<file path="config.mk">
export PLATFORM = asap7
export DESIGN_NAME = mux_cfg_parser
export DESIGN_NICKNAME = d
export VERILOG_FILES = /design/src/rtl/mux_cfg_parser.sv
export SDC_FILE = /design/constraint.sdc
export NUM_CORES = 1
export LEC_CHECK = 0
export ABC_CLOCK_PERIOD_IN_PS = 740
export BUFFER_PORTS_ARGS = -buffer_cell BUFx4_ASAP7_75t_R
export CAP_MARGIN = 10
export CORE_MARGIN = 0.75
export CORE_UTILIZATION = 32
export CORNER = WC
export CTS_BUF_LIST = BUFx8_ASAP7_75t_R
export DETAILED_ROUTE_END_ITERATION = 8
export PLACE_DENSITY_LB_ADDON = 0.12
export SKIP_CTS_REPAIR_TIMING = 1
export SLEW_MARGIN = 30
export SYNTH_ARGS = -nofsm -noshare
export SYNTH_HDL_FRONTEND = slang
export SYNTH_SLANG_ARGS = --single-unit
</file>
<file path="constraint.sdc">
# times in ps, capacitances in fF
create_clock -name clk -period 740 [get_ports clk]
set_clock_uncertainty 15 [all_clocks]
set_input_delay 74 -clock clk [delete_from_list [all_inputs] [get_ports clk]]
set_output_delay 74 -clock clk [all_outputs]
set_load 3 [all_outputs]
</file>
<file path="src/rtl/mux_cfg_parser.sv">
// mux_cfg_parser: byte-stream command decoder for the GPIO console mux.
// It accepts one- and two-byte commands from the serial receiver, updates the
// selector and enable registers that drive the mux, and returns one response
// byte per completed command.
//
// Handshakes: a byte moves on a rising edge where valid and ready are both high.
// The sender holds data steady while valid is high and ready is low. This holds
// for rx_valid/rx_ready (host to parser) and tx_valid/tx_ready (parser to host).
// tx_data does not change while tx_valid is high.
module mux_cfg_parser #(
   parameter int INPUT_COUNT    = 4,
   parameter int OUTPUT_COUNT   = 4,
   parameter int TIMEOUT_CYCLES = 1000
) (
   input  logic                      clk,
   input  logic                      rst,
   input  logic [7:0]                rx_data,
   input  logic                      rx_valid,
   output logic                      rx_ready,
   output logic [7:0]                tx_data,
   output logic                      tx_valid,
   input  logic                      tx_ready,
   output logic [4*OUTPUT_COUNT-1:0] selectors,
   output logic [OUTPUT_COUNT-1:0]   enabled_out,
   output logic                      cmd_error
);

   localparam int CW = (TIMEOUT_CYCLES > 2) ? $clog2(TIMEOUT_CYCLES) : 1;
   localparam logic [CW-1:0] CNT_LAST = CW'(TIMEOUT_CYCLES - 1);
   localparam logic [4:0]    IN_CNT   = 5'(INPUT_COUNT);
   localparam logic [4:0]    OUT_CNT  = 5'(OUTPUT_COUNT);

   localparam logic [7:0] OP_SET   = 8'h53;
   localparam logic [7:0] OP_EN    = 8'h45;
   localparam logic [7:0] OP_RD    = 8'h52;
   localparam logic [7:0] OP_CLR   = 8'h43;
   localparam logic [7:0] RESP_OK  = 8'h4B;
   localparam logic [7:0] RESP_ERR = 8'h21;

   typedef enum logic [1:0] {
      ST_IDLE = 2'd0,
      ST_ARG  = 2'd1,
      ST_RESP = 2'd2
   } state_t;

   state_t                    state_q, state_d;
   logic [7:0]                op_q, op_d;
   logic [CW-1:0]             cnt_q, cnt_d;
   logic [4*OUTPUT_COUNT-1:0] sel_q, sel_d;
   logic [OUTPUT_COUNT-1:0]   en_q, en_d;
   logic [7:0]                tx_data_q, tx_data_d;
   logic                      tx_valid_q, tx_valid_d;
   logic                      err_q, err_d;

   logic       rx_accept;
   logic [3:0] out_idx;
   logic [3:0] in_idx;
   logic       arg_bad;
   logic [3:0] rb_sel;
   logic       rb_en;

   // Ready is forced low during reset so no byte is taken while state is undefined.
   assign rx_ready  = ~rst & (state_q != ST_RESP);
   assign rx_accept = rx_valid & rx_ready;
   assign out_idx   = rx_data[7:4];
   assign in_idx    = rx_data[3:0];

   assign selectors   = sel_q;
   assign enabled_out = en_q;
   assign tx_data     = tx_data_q;
   assign tx_valid    = tx_valid_q;
   assign cmd_error   = err_q;

   // Fetch the addressed output's current selector and enable bit for readback.
   always_comb begin
      rb_sel = 4'd0;
      rb_en  = 1'b0;
      for (int k = 0; k < OUTPUT_COUNT; k++) begin
         if (out_idx == 4'(k)) begin
            rb_sel = sel_q[4*k +: 4];
            rb_en  = en_q[k];
         end
      end
   end

   // Reject arguments that address a missing output, or a missing input for 'S'.
   always_comb begin
      arg_bad = ({1'b0, out_idx} >= OUT_CNT);
      if ((op_q == OP_SET) && ({1'b0, in_idx} >= IN_CNT)) begin
         arg_bad = 1'b1;
      end
   end

   // Next-state logic: command decoding, register writes, response and timeout.
   always_comb begin
      state_d    = state_q;
      op_d       = op_q;
      cnt_d      = cnt_q;
      sel_d      = sel_q;
      en_d       = en_q;
      tx_data_d  = tx_data_q;
      tx_valid_d = tx_valid_q;
      err_d      = 1'b0;

      unique case (state_q)
         ST_IDLE: begin
            if (rx_accept) begin
               if ((rx_data == OP_SET) || (rx_data == OP_EN) || (rx_data == OP_RD)) begin
                  op_d    = rx_data;
                  cnt_d   = '0;
                  state_d = ST_ARG;
               end else if (rx_data == OP_CLR) begin
                  sel_d      = '0;
                  en_d       = '0;
                  tx_data_d  = RESP_OK;
                  tx_valid_d = 1'b1;
                  state_d    = ST_RESP;
               end else begin
                  tx_data_d  = RESP_ERR;
                  tx_valid_d = 1'b1;
                  err_d      = 1'b1;
                  state_d    = ST_RESP;
               end
            end
         end

         ST_ARG: begin
            // An argument arriving on the expiry cycle still wins over the abort.
            if (rx_accept) begin
               tx_valid_d = 1'b1;
               state_d    = ST_RESP;
               if (arg_bad) begin
                  tx_data_d = RESP_ERR;
                  err_d     = 1'b1;
               end else if (op_q == OP_RD) begin
                  tx_data_d = {rb_en, 3'b000, rb_sel};
               end else begin
                  tx_data_d = RESP_OK;
                  for (int k = 0; k < OUTPUT_COUNT; k++) begin
                     if (out_idx == 4'(k)) begin
                        if (op_q == OP_SET) begin
                           sel_d[4*k +: 4] = in_idx;
                        end else begin
                           en_d[k] = rx_data[0];
                        end
                     end
                  end
               end
            end else if (cnt_q == CNT_LAST) begin
               err_d   = 1'b1;
               state_d = ST_IDLE;
            end else begin
               cnt_d = cnt_q + CW'(1);
            end
         end

         ST_RESP: begin
            if (tx_ready) begin
               tx_valid_d = 1'b0;
               state_d    = ST_IDLE;
            end
         end

         default: begin
            state_d = ST_IDLE;
         end
      endcase
   end

   // State and output registers; reset discards any in-flight command.
   always_ff @(posedge clk or posedge rst) begin
      if (rst) begin
         state_q    <= ST_IDLE;
         op_q       <= 8'd0;
         cnt_q      <= '0;
         sel_q      <= '0;
         en_q       <= '0;
         tx_data_q  <= 8'd0;
         tx_valid_q <= 1'b0;
         err_q      <= 1'b0;
      end else begin
         state_q    <= state_d;
         op_q       <= op_d;
         cnt_q      <= cnt_d;
         sel_q      <= sel_d;
         en_q       <= en_d;
         tx_data_q  <= tx_data_d;
         tx_valid_q <= tx_valid_d;
         err_q      <= err_d;
      end
   end

endmodule

</file>
==> key figures, run 1 <==
Clock tree
  – CTS Sinks: 49
  – CTS tree: done
  – Worst skew pair latency: approximately 70 ps
  – CTS Root Cell: BUFx8
  – Clk slew on worst S/H paths: 25 ps
  – CTS buffer count: 5
  – H-tree Lvls: 2
  – Maximum root-to-sink buffer count: 2

Synthesis
  – Post-Syn Instances: 310
  – Synth Register Bits: 49
  – Synth area leader: DFFASRHQNx1
  – Yosys warning total: 1
  – Register area share after synthesis: 44.5%
  – Cell Area, Synth: approximately 42 µm²
  – Avg Cell Area, Syn: 0.135 µm²
  – Distinct cells, synth: 37
  – Post-synth top area share: around 44%
  – Dominant cells by area after synthesis: DFFASRHQNx1 (44%), NAND2x1 (5.2%), INVx1 (5.1%), AND4x1 (4.6%), AND2x2 (4.0%)

Final layout
  – Final net count: 404
  – # diodes: 0
  – Area Overhead vs Synth: 20.0%
  – Share of layout cells above drive strength 1: 28.5%
  – # fillers: 692
  – Final core utilization: 38.8%
  – Most frequent cells in the layout: INVx1 (49), DFFASRHQNx1 (49), TIEHIx1 (49)
  – Design area: 50.1 µm²

Worst hold path
  – Hold WC Path Type: input pin to flop

Worst setup path
  – Critical path class: flop to flop
  – Data required time of the worst path: ~770 ps
  – Crit path max fanout: 11
  – Crit path arrival time: 545 ps
  – Crit-path cells: INVx2 > NAND2x1 > OR4x1 > AND3x2 > AND5x1 > AO21x1
  – Crit end category: flop
  – Slowest cell delay on critical path: 136 ps
  – Worst setup SP type: flop
  – CP max-delay cell: DFFASRHQNx1

Timing
  – Max Slew Vio Count: 0
  – Setup TNS Final: 0 ps
  – RSZ-0062 raised after global routing: false
  – Final setup violation count: 0
  – Final min period: 516 ps
  – Final Hold Vio Count: 0
  – Slew @ Worst Pin: around 150 ps
  – Max-slew headroom: a little over half
  – Final Cycle Share: 69.7%
  – Fmax: 1940 MHz

Drt
  – Vias: 3,084
  – WL M3: 409 µm
  – Drt total wl: roughly 900 µm
  – Routed vias/inst: 6.47
  – 1st-iter DRT viols: 96
  – M4 wire length: 60 µm
  – DRC Markers: 0
  – DR pass1 iterations: 3
  – WL M2: just under 400 µm
  – Wire per inst: 1.86 µm
  – Final antenna-violating net count: 0

Floorplan
  – # rows: 42
  – Die area: roughly 170 µm²
  – DIE HEIGHT: 12.9 µm
  – IO Pins: 43
  – Core area: 129 µm²
  – Initial Utilization: 32.3%
  – Die width: approximately 13 µm

Global routing
  – Largest net degree at the start of global routing: 31
  – First-pass GRT wire length: 1410 µm
  – Vias in the first global route: 2,776
  – GR Util All Layers: 6.84%
  – Grt ovf: 0

Pwr
  – Worst VDD drop: slightly above 1 mV
  – P_leak: 558 nW
  – Pwr dens: 2920 nW/µm²
  – Overall power: 146 µW

Outcome
  – Outcome: complete, no violations

Placed design
  – DPL Wire Length: 668 µm
  – GPL Wtd Cong: about 0.56
  – Dpl cell area: 49.0 µm²
  – I/O Buffers: 41

Flow run
  – Max Cap Viol: 0
==> metrics by stage <==
stage	hold slack [ps]	cells	setup WS [ps]
floorplan	62.8	358	80.1
global placement	66.8	469	210
detailed placement	67.2	469	207
CTS	32.3	477	225
global route	32.5	477	209
finish	34.1	477	224
==> critical path, delay by kind of cell (launching register included) <==
family | cells | cell delay, ps
compound gates | 1 | 26
buf+inv | 1 | 42
flops | 1 | 136
simple gates | 4 | 269
==> logic make-up (layout without fill, tap and decap cells) <==
kind of cell           Yosys count  after routing  synth area share, %
AND/OR/NAND/NOR                124            124                 27.6
XOR/XNOR                         4              4                 1.57
AO/OA/AOI/OAI                   66             66                 17.1
other                            2             50                0.210
flip-flops                      49             49                 44.5
buffers and inverters           65            100                 9.08
==> final timing paths <==
kind                            endpoint  slack (ps)  cells after the start       start
setup / recovery                cnt_q[4]         224                      6  state_q[0]
hold / removal                state_q[1]          34                      3    tx_ready
setup reg to reg                cnt_q[4]         224                      6  state_q[0]
hold reg to reg                  op_q[6]          66                      1     op_q[6]
max in group asynchronous  selectors[11]         519                      3         rst
min in group asynchronous        op_q[0]          36                      2         rst
==> metal layers <==
metal | vias to the layer above | part of all wire [%] | global-route usage (%)
M1 | 1160 | - | -
M2 | 1743 | 44 | 16.7
M3 | 152 | 46 | 12.9
M4 | 29 | 6.8 | 1.98
M5 | 0 | 2.8 | 2.04
M6 | 0 | 0 | 0
M7 | - | 0 | 0
==> synth_stat cells <==
cell type    number
OAI21x1           1
NOR2x1           12
XNOR2x2           3
NAND2x1          25
BUFx6f            1
BUFx12f           2
INVx2             1
BUFx3             3
OAI22x1           1
TIELOx1           1
XNOR2x1           1
AO32x1            1
AOI211x1          1
OR3x2             1
AO221x2           1
INVx1            49
AO21x1           18
OR4x1             5
DFFASRHQNx1      49
AND4x1           19
AND3x1           19
AND5x1            3
OA21x2           11
AO21x2            8
TIEHIx1           1
NOR2x2            1
AND2x2           19
AO22x1            3
OR5x1             2
BUFx2             9
AOI21x1           8
OR2x2             5
NOR3x1            1
AOI22x1           2
OA211x2          11
OR3x1            11
AND3x2            1
==> area by class of cell <==
cell class	instances	area, µm²	share of cell area, %
clock buffers	5	0.875	1.75
repair buffers	42	4.27	8.53
clock inverters	3	0.219	0.437
inverters	50	2.22	4.43
multi-input cells	194	19.3	38.5
tie cells	50	2.19	4.37
flip-flops and latches	49	18.6	37.1
well taps	84	2.45	4.89
==> registers in the layout (all words and copies together) (netlist names) <==
signal and cells:
state_q 2, cmd_error 1, selectors 16, tx_valid 1, cnt_q 10, op_q 8
tx_data 7, enabled_out 4
==> report_power, final <==
group / leakage, nW / total, mW / internal, mW / switching [mW]
combinational: 436 / 0.0477 / 0.0208 / 0.0264
clock: 19.7 / 0.0405 / 0.0194 / 0.0211
sequential: 102 / 0.0582 / 0.0516 / 0.00647
total: 558 / 0.146 / 0.0918 / 0.0540
(Power assumes the default switching activity.)
==> run 2, diff against run 1 <==
ABC_CLOCK_PERIOD_IN_PS = 484   (was 740)
clock period = 484 ps   (was 740 ps; I/O delays follow)
==> key figures, run 2 (synthesis gave the netlist of run 1 again) <==
Final layout
  – # fillers: 672 (was 692)
  – Most frequent cells in the layout: DFFASRHQNx1 (49), TIEHIx1 (49), INVx1 (48) (was INVx1 (49), DFFASRHQNx1 (49), TIEHIx1 (49))
  – Design area: 51.4 µm² (was 50.1 µm²)
  – # diodes: 0 (unchanged)
  – Largest register FFs: 16 (unchanged)
  – Share of layout cells above drive strength 1: 31.5% (was 28.5%)
  – Final net count: 420 (was 404)
  – Count of non-filler cells in the finished layout: 493 (was 477)
  – Area Overhead vs Synth: 23.1% (was 20.0%)

Placed design
  – Dpl cells: 485 (was 469)
  – DPL Wire Length: 689 µm (was 668 µm)
  – GPL Wtd Cong: 0.550 (was 0.562)
  – I/O Buffers: 41 (unchanged)
  – Dpl cell area: 50.2 µm² (was 49.0 µm²)

Worst hold path
  – Hold WC Path Type: input pin to flop (unchanged)
  – Worst Hold Endpoint: state_q[1] (unchanged)
  – Worst min-delay path startpoint: tx_ready (unchanged)
  – Hold depth: 3 (unchanged)

Worst setup path
  – R2r setup slk: 21 ps (was 224 ps)
  – Slowest cell delay on critical path: 137 ps (was 136 ps)
  – Crit path arrival time: 490 ps (was 545 ps)
  – Crit-path cells: AND2x2 > OA211x2 > NAND2x1 > OA21x2 (was INVx2 > NAND2x1 > OR4x1 > AND3x2 > AND5x1 > AO21x1)
  – Worst reg2reg endpoint: op_q[2] (was cnt_q[4])
  – Crit end category: flop (unchanged)
  – Critical path class: flop to flop (unchanged)
  – Worst setup SP type: flop (unchanged)
  – Crit path max fanout: 10 (was 11)
  – CP max-delay cell: DFFASRHQNx1 (unchanged)
  – Data required time of the worst path: 511 ps (was 769 ps)
  – CP delay by family, top: simple AND/OR/NAND/NOR gates (unchanged)
  – CP bufs+invs: 0 (was 1)
  – R2r worst-path depth: 4 (was 6)
  – R2R Path Start: state_q[1] (was state_q[0])

Pwr
  – Worst VDD drop: 1.34 mV (was 1.03 mV)
  – Sw frac: 35.8% (was 36.9%)
  – Part of the power in the clock network: 28.7% (was 27.7%)
  – Sequential share of power: 37.9% (was 39.8%)
  – Combinational share of power: 33.4% (was 32.6%)
  – Switch Pwr: 82.7 µW (was 54.0 µW)
  – Pwr dens: 4500 nW/µm² (was 2920 nW/µm²)
  – Cell internal pwr: 148 µW (was 91.8 µW)
  – P_leak: 583 nW (was 558 nW)

Drt
  – Final antenna-violating net count: 0 (unchanged)
  – WL M2: 387 µm (was 391 µm)
  – 1st-iter DRT viols: 115 (was 96)
  – Vias: 3,106 (was 3,084)
  – Wire per inst: 1.80 µm (was 1.86 µm)
  – Drt total wl: 885 µm (was 886 µm)
  – Routed vias/inst: 6.30 (was 6.47)
  – M4 wire length: 63 µm (was 60 µm)
  – WL M3: 409 µm (unchanged)
  – DR pass1 iterations: 4 (was 3)
  – DRC Markers: 0 (unchanged)

Timing
  – RSZ-0062 raised after global routing: false (unchanged)
  – Final setup violation count: 0 (unchanged)
  – Fmax: 2160 MHz (was 1940 MHz)
  – Final Hold Vio Count: 0 (unchanged)
  – Setup TNS Final: 0 ps (unchanged)
  – Max-slew headroom: 44.8% (was 53.8%)
  – Final Cycle Share: 95.7% (was 69.7%)
  – Final min period: 463 ps (was 516 ps)
  – Min Hold Slack: 7.97 ps (was 34.1 ps)
  – Max Slew Vio Count: 0 (unchanged)
  – Slew @ Worst Pin: 176 ps (was 148 ps)

Floorplan
  – Core area: 129 µm² (unchanged)
  – DIE HEIGHT: 12.9 µm (unchanged)
  – Die width: 12.9 µm (unchanged)
  – Initial Utilization: 32.3% (unchanged)
  – Die area: 167 µm² (unchanged)
  – # rows: 42 (unchanged)
  – IO Pins: 43 (unchanged)

Clock tree
  – H-tree Lvls: 2 (unchanged)
  – Worst skew pair latency: 70 ps (was 71 ps)
  – Maximum root-to-sink buffer count: 2 (unchanged)
  – CTS buffer count: 5 (unchanged)
  – CTS Root Cell: BUFx8 (unchanged)
  – CTS Sinks: 49 (unchanged)
  – CTS tree: done (unchanged)
  – Clk slew on worst S/H paths: 27 ps (was 25 ps)

Global routing
  – Largest net degree at the start of global routing: 26 (was 31)
  – First-pass GRT wire length: 1410 µm (about the same)
  – Grt ovf: 0 (unchanged)
  – Vias in the first global route: 2,865 (was 2,776)
  – GR Util All Layers: 6.76% (was 6.84%)

Outcome
  – Outcome: complete, no violations (unchanged)

Flow run
  – Max Cap Viol: 0 (unchanged)
## run 2: cell count changes in the layout (fill, tap and decap cells not counted)
| cell | change |
|---|---|
| INVx4 | +1 |
| BUFx2 | +16 |
| BUFx8 | +1 |
| INVx1 | -1 |
| INVx5 | -1 |
| INVx3 | +1 |
| INVx2 | -1 |
## run 2: cell type report
class,count,area (µm²),area share (%)
multi-input cells,194,19.3,37.5
flip-flops and latches,49,18.6,36.2
repair buffers,58,5.44,10.6
well taps,84,2.45,4.77
inverters,50,2.23,4.34
tie cells,50,2.19,4.26
clock buffers,6,1.05,2.04
clock inverters,2,0.160,0.312
## run 2: tightest hold or removal path, stage by stage
cell    delay [ps]
BUFx4           28
INVx1           10
AO21x1          31
## run 2: metal layers
layer	vias to the layer above	global-route usage (%)	part of all wire [%]
M2	1749	16.7	44
M5	2	1.89	2.7
M3	138	12.7	46
M1	1191	-	-
M7	-	0	0
M4	26	1.89	7.1
M6	0	0	0
## run 2: metrics by stage
step | power (mW) | worst slack (ps) | util (%)
4_1_cts | 0.234 | 24.4 | 39.8
6_report | 0.231 | 20.9 | 39.8
2_1_floorplan | 0.146 | 30.6 | -
5_1_grt | 0.241 | 8.15 | 39.8
3_5_place_dp | 0.167 | 23.1 | 38.8
3_3_place_gp | 0.167 | 25.6 | 38.8
## run 2: worst max-delay path by stage
| stage | depth (start not counted) | endpoint | slack, ps | startpoint |
|---|---|---|---|---|
| 2_1_floorplan | 7 | cnt_q[8] | 31 | cnt_q[8] |
| 3_3_place_gp | 4 | op_q[4] | 26 | state_q[1] |
| 3_5_place_dp | 7 | cnt_q[8] | 23 | cnt_q[6] |
| 4_1_cts | 4 | op_q[2] | 24 | state_q[1] |
| 5_1_grt | 4 | op_q[2] | 8 | state_q[1] |
| 6_report | 4 | op_q[2] | 21 | state_q[1] |
## run 2: power by group through the flow
stage / sequential (mW) / combinational, mW / clock (mW)
2_1_floorplan: 0.0884 / 0.0575 / 0
6_report: 0.0876 / 0.0772 / 0.0664
3_5_place_dp: 0.0892 / 0.0776 / 0
4_1_cts: 0.0877 / 0.0778 / 0.0680
5_1_grt: 0.0883 / 0.0820 / 0.0707
3_3_place_gp: 0.0893 / 0.0779 / 0
==> run 3, diff against run 2 <==
ABC_AREA = 1   (was not set)
==> key figures, run 3 <==
Floorplan
  – IO Pins: 43 (unchanged)
  – # rows: 44 (was 42)
  – DIE HEIGHT: 13.7 µm (was 12.9 µm)
  – Die area: 187 µm² (was 167 µm²)
  – Core area: 144 µm² (was 129 µm²)
  – Initial Utilization: 32.9% (was 32.3%)
  – Die width: 13.7 µm (was 12.9 µm)

Worst hold path
  – Worst Hold Endpoint: tx_valid (was state_q[1])
  – Hold depth: 3 (unchanged)
  – Worst min-delay path startpoint: tx_ready (unchanged)
  – Hold WC Path Type: input pin to flop (unchanged)

Synthesis
  – Synth area leader: DFFASRHQNx1 (unchanged)
  – Post-synthesis xor/xnor area fraction: 1.35% (was 1.57%)
  – Cell Area, Synth: 47.5 µm² (was 41.7 µm²)
  – Simple-gate area share of the yosys netlist: 32.1% (was 27.6%)
  – Post-synth top area share: 39.1% (was 44.5%)
  – Main combinational cell family by area after synthesis: simple AND/OR/NAND/NOR gates (unchanged)
  – Ys flop type: DFFASRHQNx1 (unchanged)
  – Dominant cells by area after synthesis: DFFASRHQNx1 (39%), OAI21x1 (10%), NAND2x1 (9.8%), NAND3x1 (6.1%), INVx1 (6.0%) (was DFFASRHQNx1 (44%), NAND2x1 (5.2%), INVx1 (5.1%), AND4x1 (4.6%), AND2x2 (4.0%))
  – Most common cell in the netlist: INVx1
  – Post-Syn Instances: 362 (was 310)
  – Avg Cell Area, Syn: 0.131 µm² (was 0.135 µm²)
  – Distinct cells, synth: 32 (was 37)
  – Register area share after synthesis: 39.1% (was 44.5%)
  – Post-synthesis compound-gate area fraction: 17.9% (was 17.1%)
  – Asr flop ratio synth: 100% (unchanged)
  – Adder-cell share of the synthesized area: 0% (unchanged)
  – Synth Register Bits: 49 (unchanged)
  – Yosys warning total: 1 (unchanged)
  – Commonest cells post-synth: INVx1 (65), NAND2x1 (53), DFFASRHQNx1 (49) (was DFFASRHQNx1 (49), INVx1 (49), NAND2x1 (25))

Pwr
  – Switch Pwr: 91.9 µW (was 82.7 µW)
  – Overall power: 218 µW (was 231 µW)
  – Part of the power in the clock network: 29.7% (was 28.7%)
  – Worst VDD drop: 1.29 mV (was 1.34 mV)
  – P_leak: 673 nW (was 583 nW)
  – Combinational share of power: 38.7% (was 33.4%)
  – Sw frac: 42.1% (was 35.8%)
  – Pwr dens: 3680 nW/µm² (was 4500 nW/µm²)
  – Sequential share of power: 31.7% (was 37.9%)
  – Cell internal pwr: 126 µW (was 148 µW)

Worst setup path
  – Crit path max fanout: 10 (unchanged)
  – R2r setup slk: 22 ps (was 21 ps)
  – R2R Path Start: state_q[1] (unchanged)
  – Worst setup SP type: flop (unchanged)
  – R2r worst-path depth: 8 (was 4)
  – Worst reg2reg endpoint: cnt_q[8] (was op_q[2])
  – Crit end category: flop (unchanged)
  – Data required time of the worst path: 513 ps (was 511 ps)
  – Critical path class: flop to flop (unchanged)
  – Crit path arrival time: 491 ps (was 490 ps)

Global routing
  – Largest net degree at the start of global routing: 50 (was 26)
  – Grt ovf: 0 (unchanged)
  – First-pass GRT wire length: 1620 µm (was 1410 µm)
  – GR Util All Layers: 6.86% (was 6.76%)
  – Vias in the first global route: 3,161 (was 2,865)

Timing
  – Fmax: 2160 MHz (about the same)
  – RSZ-0062 raised after global routing: false (unchanged)
  – Max-slew headroom: 47.0% (was 44.8%)
  – Final setup violation count: 0 (unchanged)
  – Final Cycle Share: 95.4% (was 95.7%)
  – Final min period: 462 ps (was 463 ps)
  – Max Slew Vio Count: 0 (unchanged)
  – Min Hold Slack: 4.97 ps (was 7.97 ps)
  – Slew @ Worst Pin: 170 ps (was 176 ps)
  – Final Hold Vio Count: 0 (unchanged)

Drt
  – Wire per inst: 1.75 µm (was 1.80 µm)
  – Drt total wl: 999 µm (was 885 µm)
  – Vias: 3,305 (was 3,106)
  – DRC Markers: 0 (unchanged)
  – Final antenna-violating net count: 0 (unchanged)
  – DR pass1 iterations: 4 (unchanged)
  – 1st-iter DRT viols: 72 (was 115)
  – Routed vias/inst: 5.79 (was 6.30)

Final layout
  – Commonest non-fill, non-tap cell in the layout: INVx1
  – # fillers: 797 (was 672)
  – Largest register FFs: 16 (unchanged)
  – Final net count: 494 (was 420)
  – Final core utilization: 41.1% (was 39.8%)
  – Most frequent cells in the layout: INVx1 (65), NAND2x1 (54), DFFASRHQNx1 (49), TIEHIx1 (49) (was DFFASRHQNx1 (49), TIEHIx1 (49), INVx1 (48))
  – # diodes: 0 (unchanged)
  – Share of layout cells above drive strength 1: 28.0% (was 31.5%)
  – Area Overhead vs Synth: 24.8% (was 23.1%)

Placed design
  – DPL Wire Length: 775 µm (was 689 µm)
  – I/O Buffers: 41 (unchanged)
  – GPL Wtd Cong: 0.552 (was 0.550)

Clock tree
  – CTS buffer count: 5 (unchanged)
  – CTS Root Cell: BUFx8 (unchanged)
  – Maximum root-to-sink buffer count: 2 (unchanged)
  – Worst skew pair latency: 72 ps (was 70 ps)
  – CTS Sinks: 49 (unchanged)
  – H-tree Lvls: 2 (unchanged)
  – Clk slew on worst S/H paths: 28 ps (was 27 ps)
  – CTS tree: done (unchanged)

Flow run
  – Max Cap Viol: 0 (unchanged)

Outcome
  – Outcome: complete, no violations (unchanged)
-- run 3: changes by cell type in the layout (fill, tap and decap cells not counted), moves of 7 or more --
cell,delta
NAND3x1,+18
NAND2x1,+29
OAI21x1,+40
AND4x1,-17
AND3x1,-8
INVx1,+17
NOR2x1,+13
BUFx2,+11
OA211x2,-10
AO21x2,-8
OR3x1,-7
NAND2x2,+9
-- run 3: per-layer routing --
metal / up-vias / track usage [%] / wire length, µm
M7: - / 0 / 0
M6: 0 / 0 / 0
M5: 0 / 1.81 / 24
M4: 30 / 2.09 / 61
M3: 134 / 12.7 / 460
M2: 1824 / 17.0 / 452
M1: 1317 / - / -
-- run 3: logic make-up (layout without fill, tap and decap cells) --
kind of cell | Yosys count | in the layout
compound gates | 75 | 75
buf+inv | 86 | 158
xor+xnor | 4 | 4
other cells | 2 | 50
simple gates | 146 | 147
flops | 49 | 49
-- run 3: power by group through the flow --
stage | Combinational (mW) | Sequential (mW) | Clock, mW
final | 0.0843 | 0.0691 | 0.0647
after global routing | 0.0890 | 0.0695 | 0.0695
after CTS | 0.0812 | 0.0691 | 0.0666
after detailed placement | 0.0810 | 0.0707 | 0
after global placement | 0.0806 | 0.0706 | 0
after floorplan | 0.0591 | 0.0711 | 0
-- run 3: worst max path at each step --
stage / startpoint / to / slack (ps)
global placement: state_q[1] / selectors[8] / 6
floorplan: state_q[1] / selectors[12] / -7
finish: state_q[1] / cnt_q[8] / 22
global route: state_q[1] / cnt_q[8] / 3
CTS: state_q[1] / selectors[8] / 2
detailed placement: state_q[1] / selectors[8] / 3
-- run 3: area by class of cell --
| cell class | instances | area [µm²] | area share [%] |
|---|---|---|---|
| clock buffers | 5 | 0.875 | 1.48 |
| clock inverters | 3 | 0.262 | 0.443 |
| inverters | 76 | 3.56 | 6.00 |
| multi-input cells | 226 | 24.5 | 41.4 |
| flip-flops and latches | 49 | 18.6 | 31.3 |
| well taps | 88 | 2.57 | 4.33 |
| tie cells | 50 | 2.19 | 3.69 |
| repair buffers | 74 | 6.74 | 11.4 |
-- run 3: worst max-delay path: stages, from the launching register on --
cell         delay [ps]
DFFASRHQNx1         104
BUFx2                51
AND2x2               47
BUFx2                43
INVx1                17
OAI21x1              30
BUFx2                73
OAI21x1              27
NAND2x1              22
-- run 3: through the flow --
stage | setup TNS [ps] | instance area [µm²] | setup slack, ps | std cells
4_1_cts | 0 | 58.6 | 2.11 | 563
6_report | 0 | 59.3 | 22.0 | 571
3_5_place_dp | 0 | 57.5 | 3.24 | 555
3_3_place_gp | 0 | 57.5 | 5.82 | 555
5_1_grt | 0 | 59.3 | 3.06 | 571
2_1_floorplan | -34.1 | 49.6 | -7.20 | 410
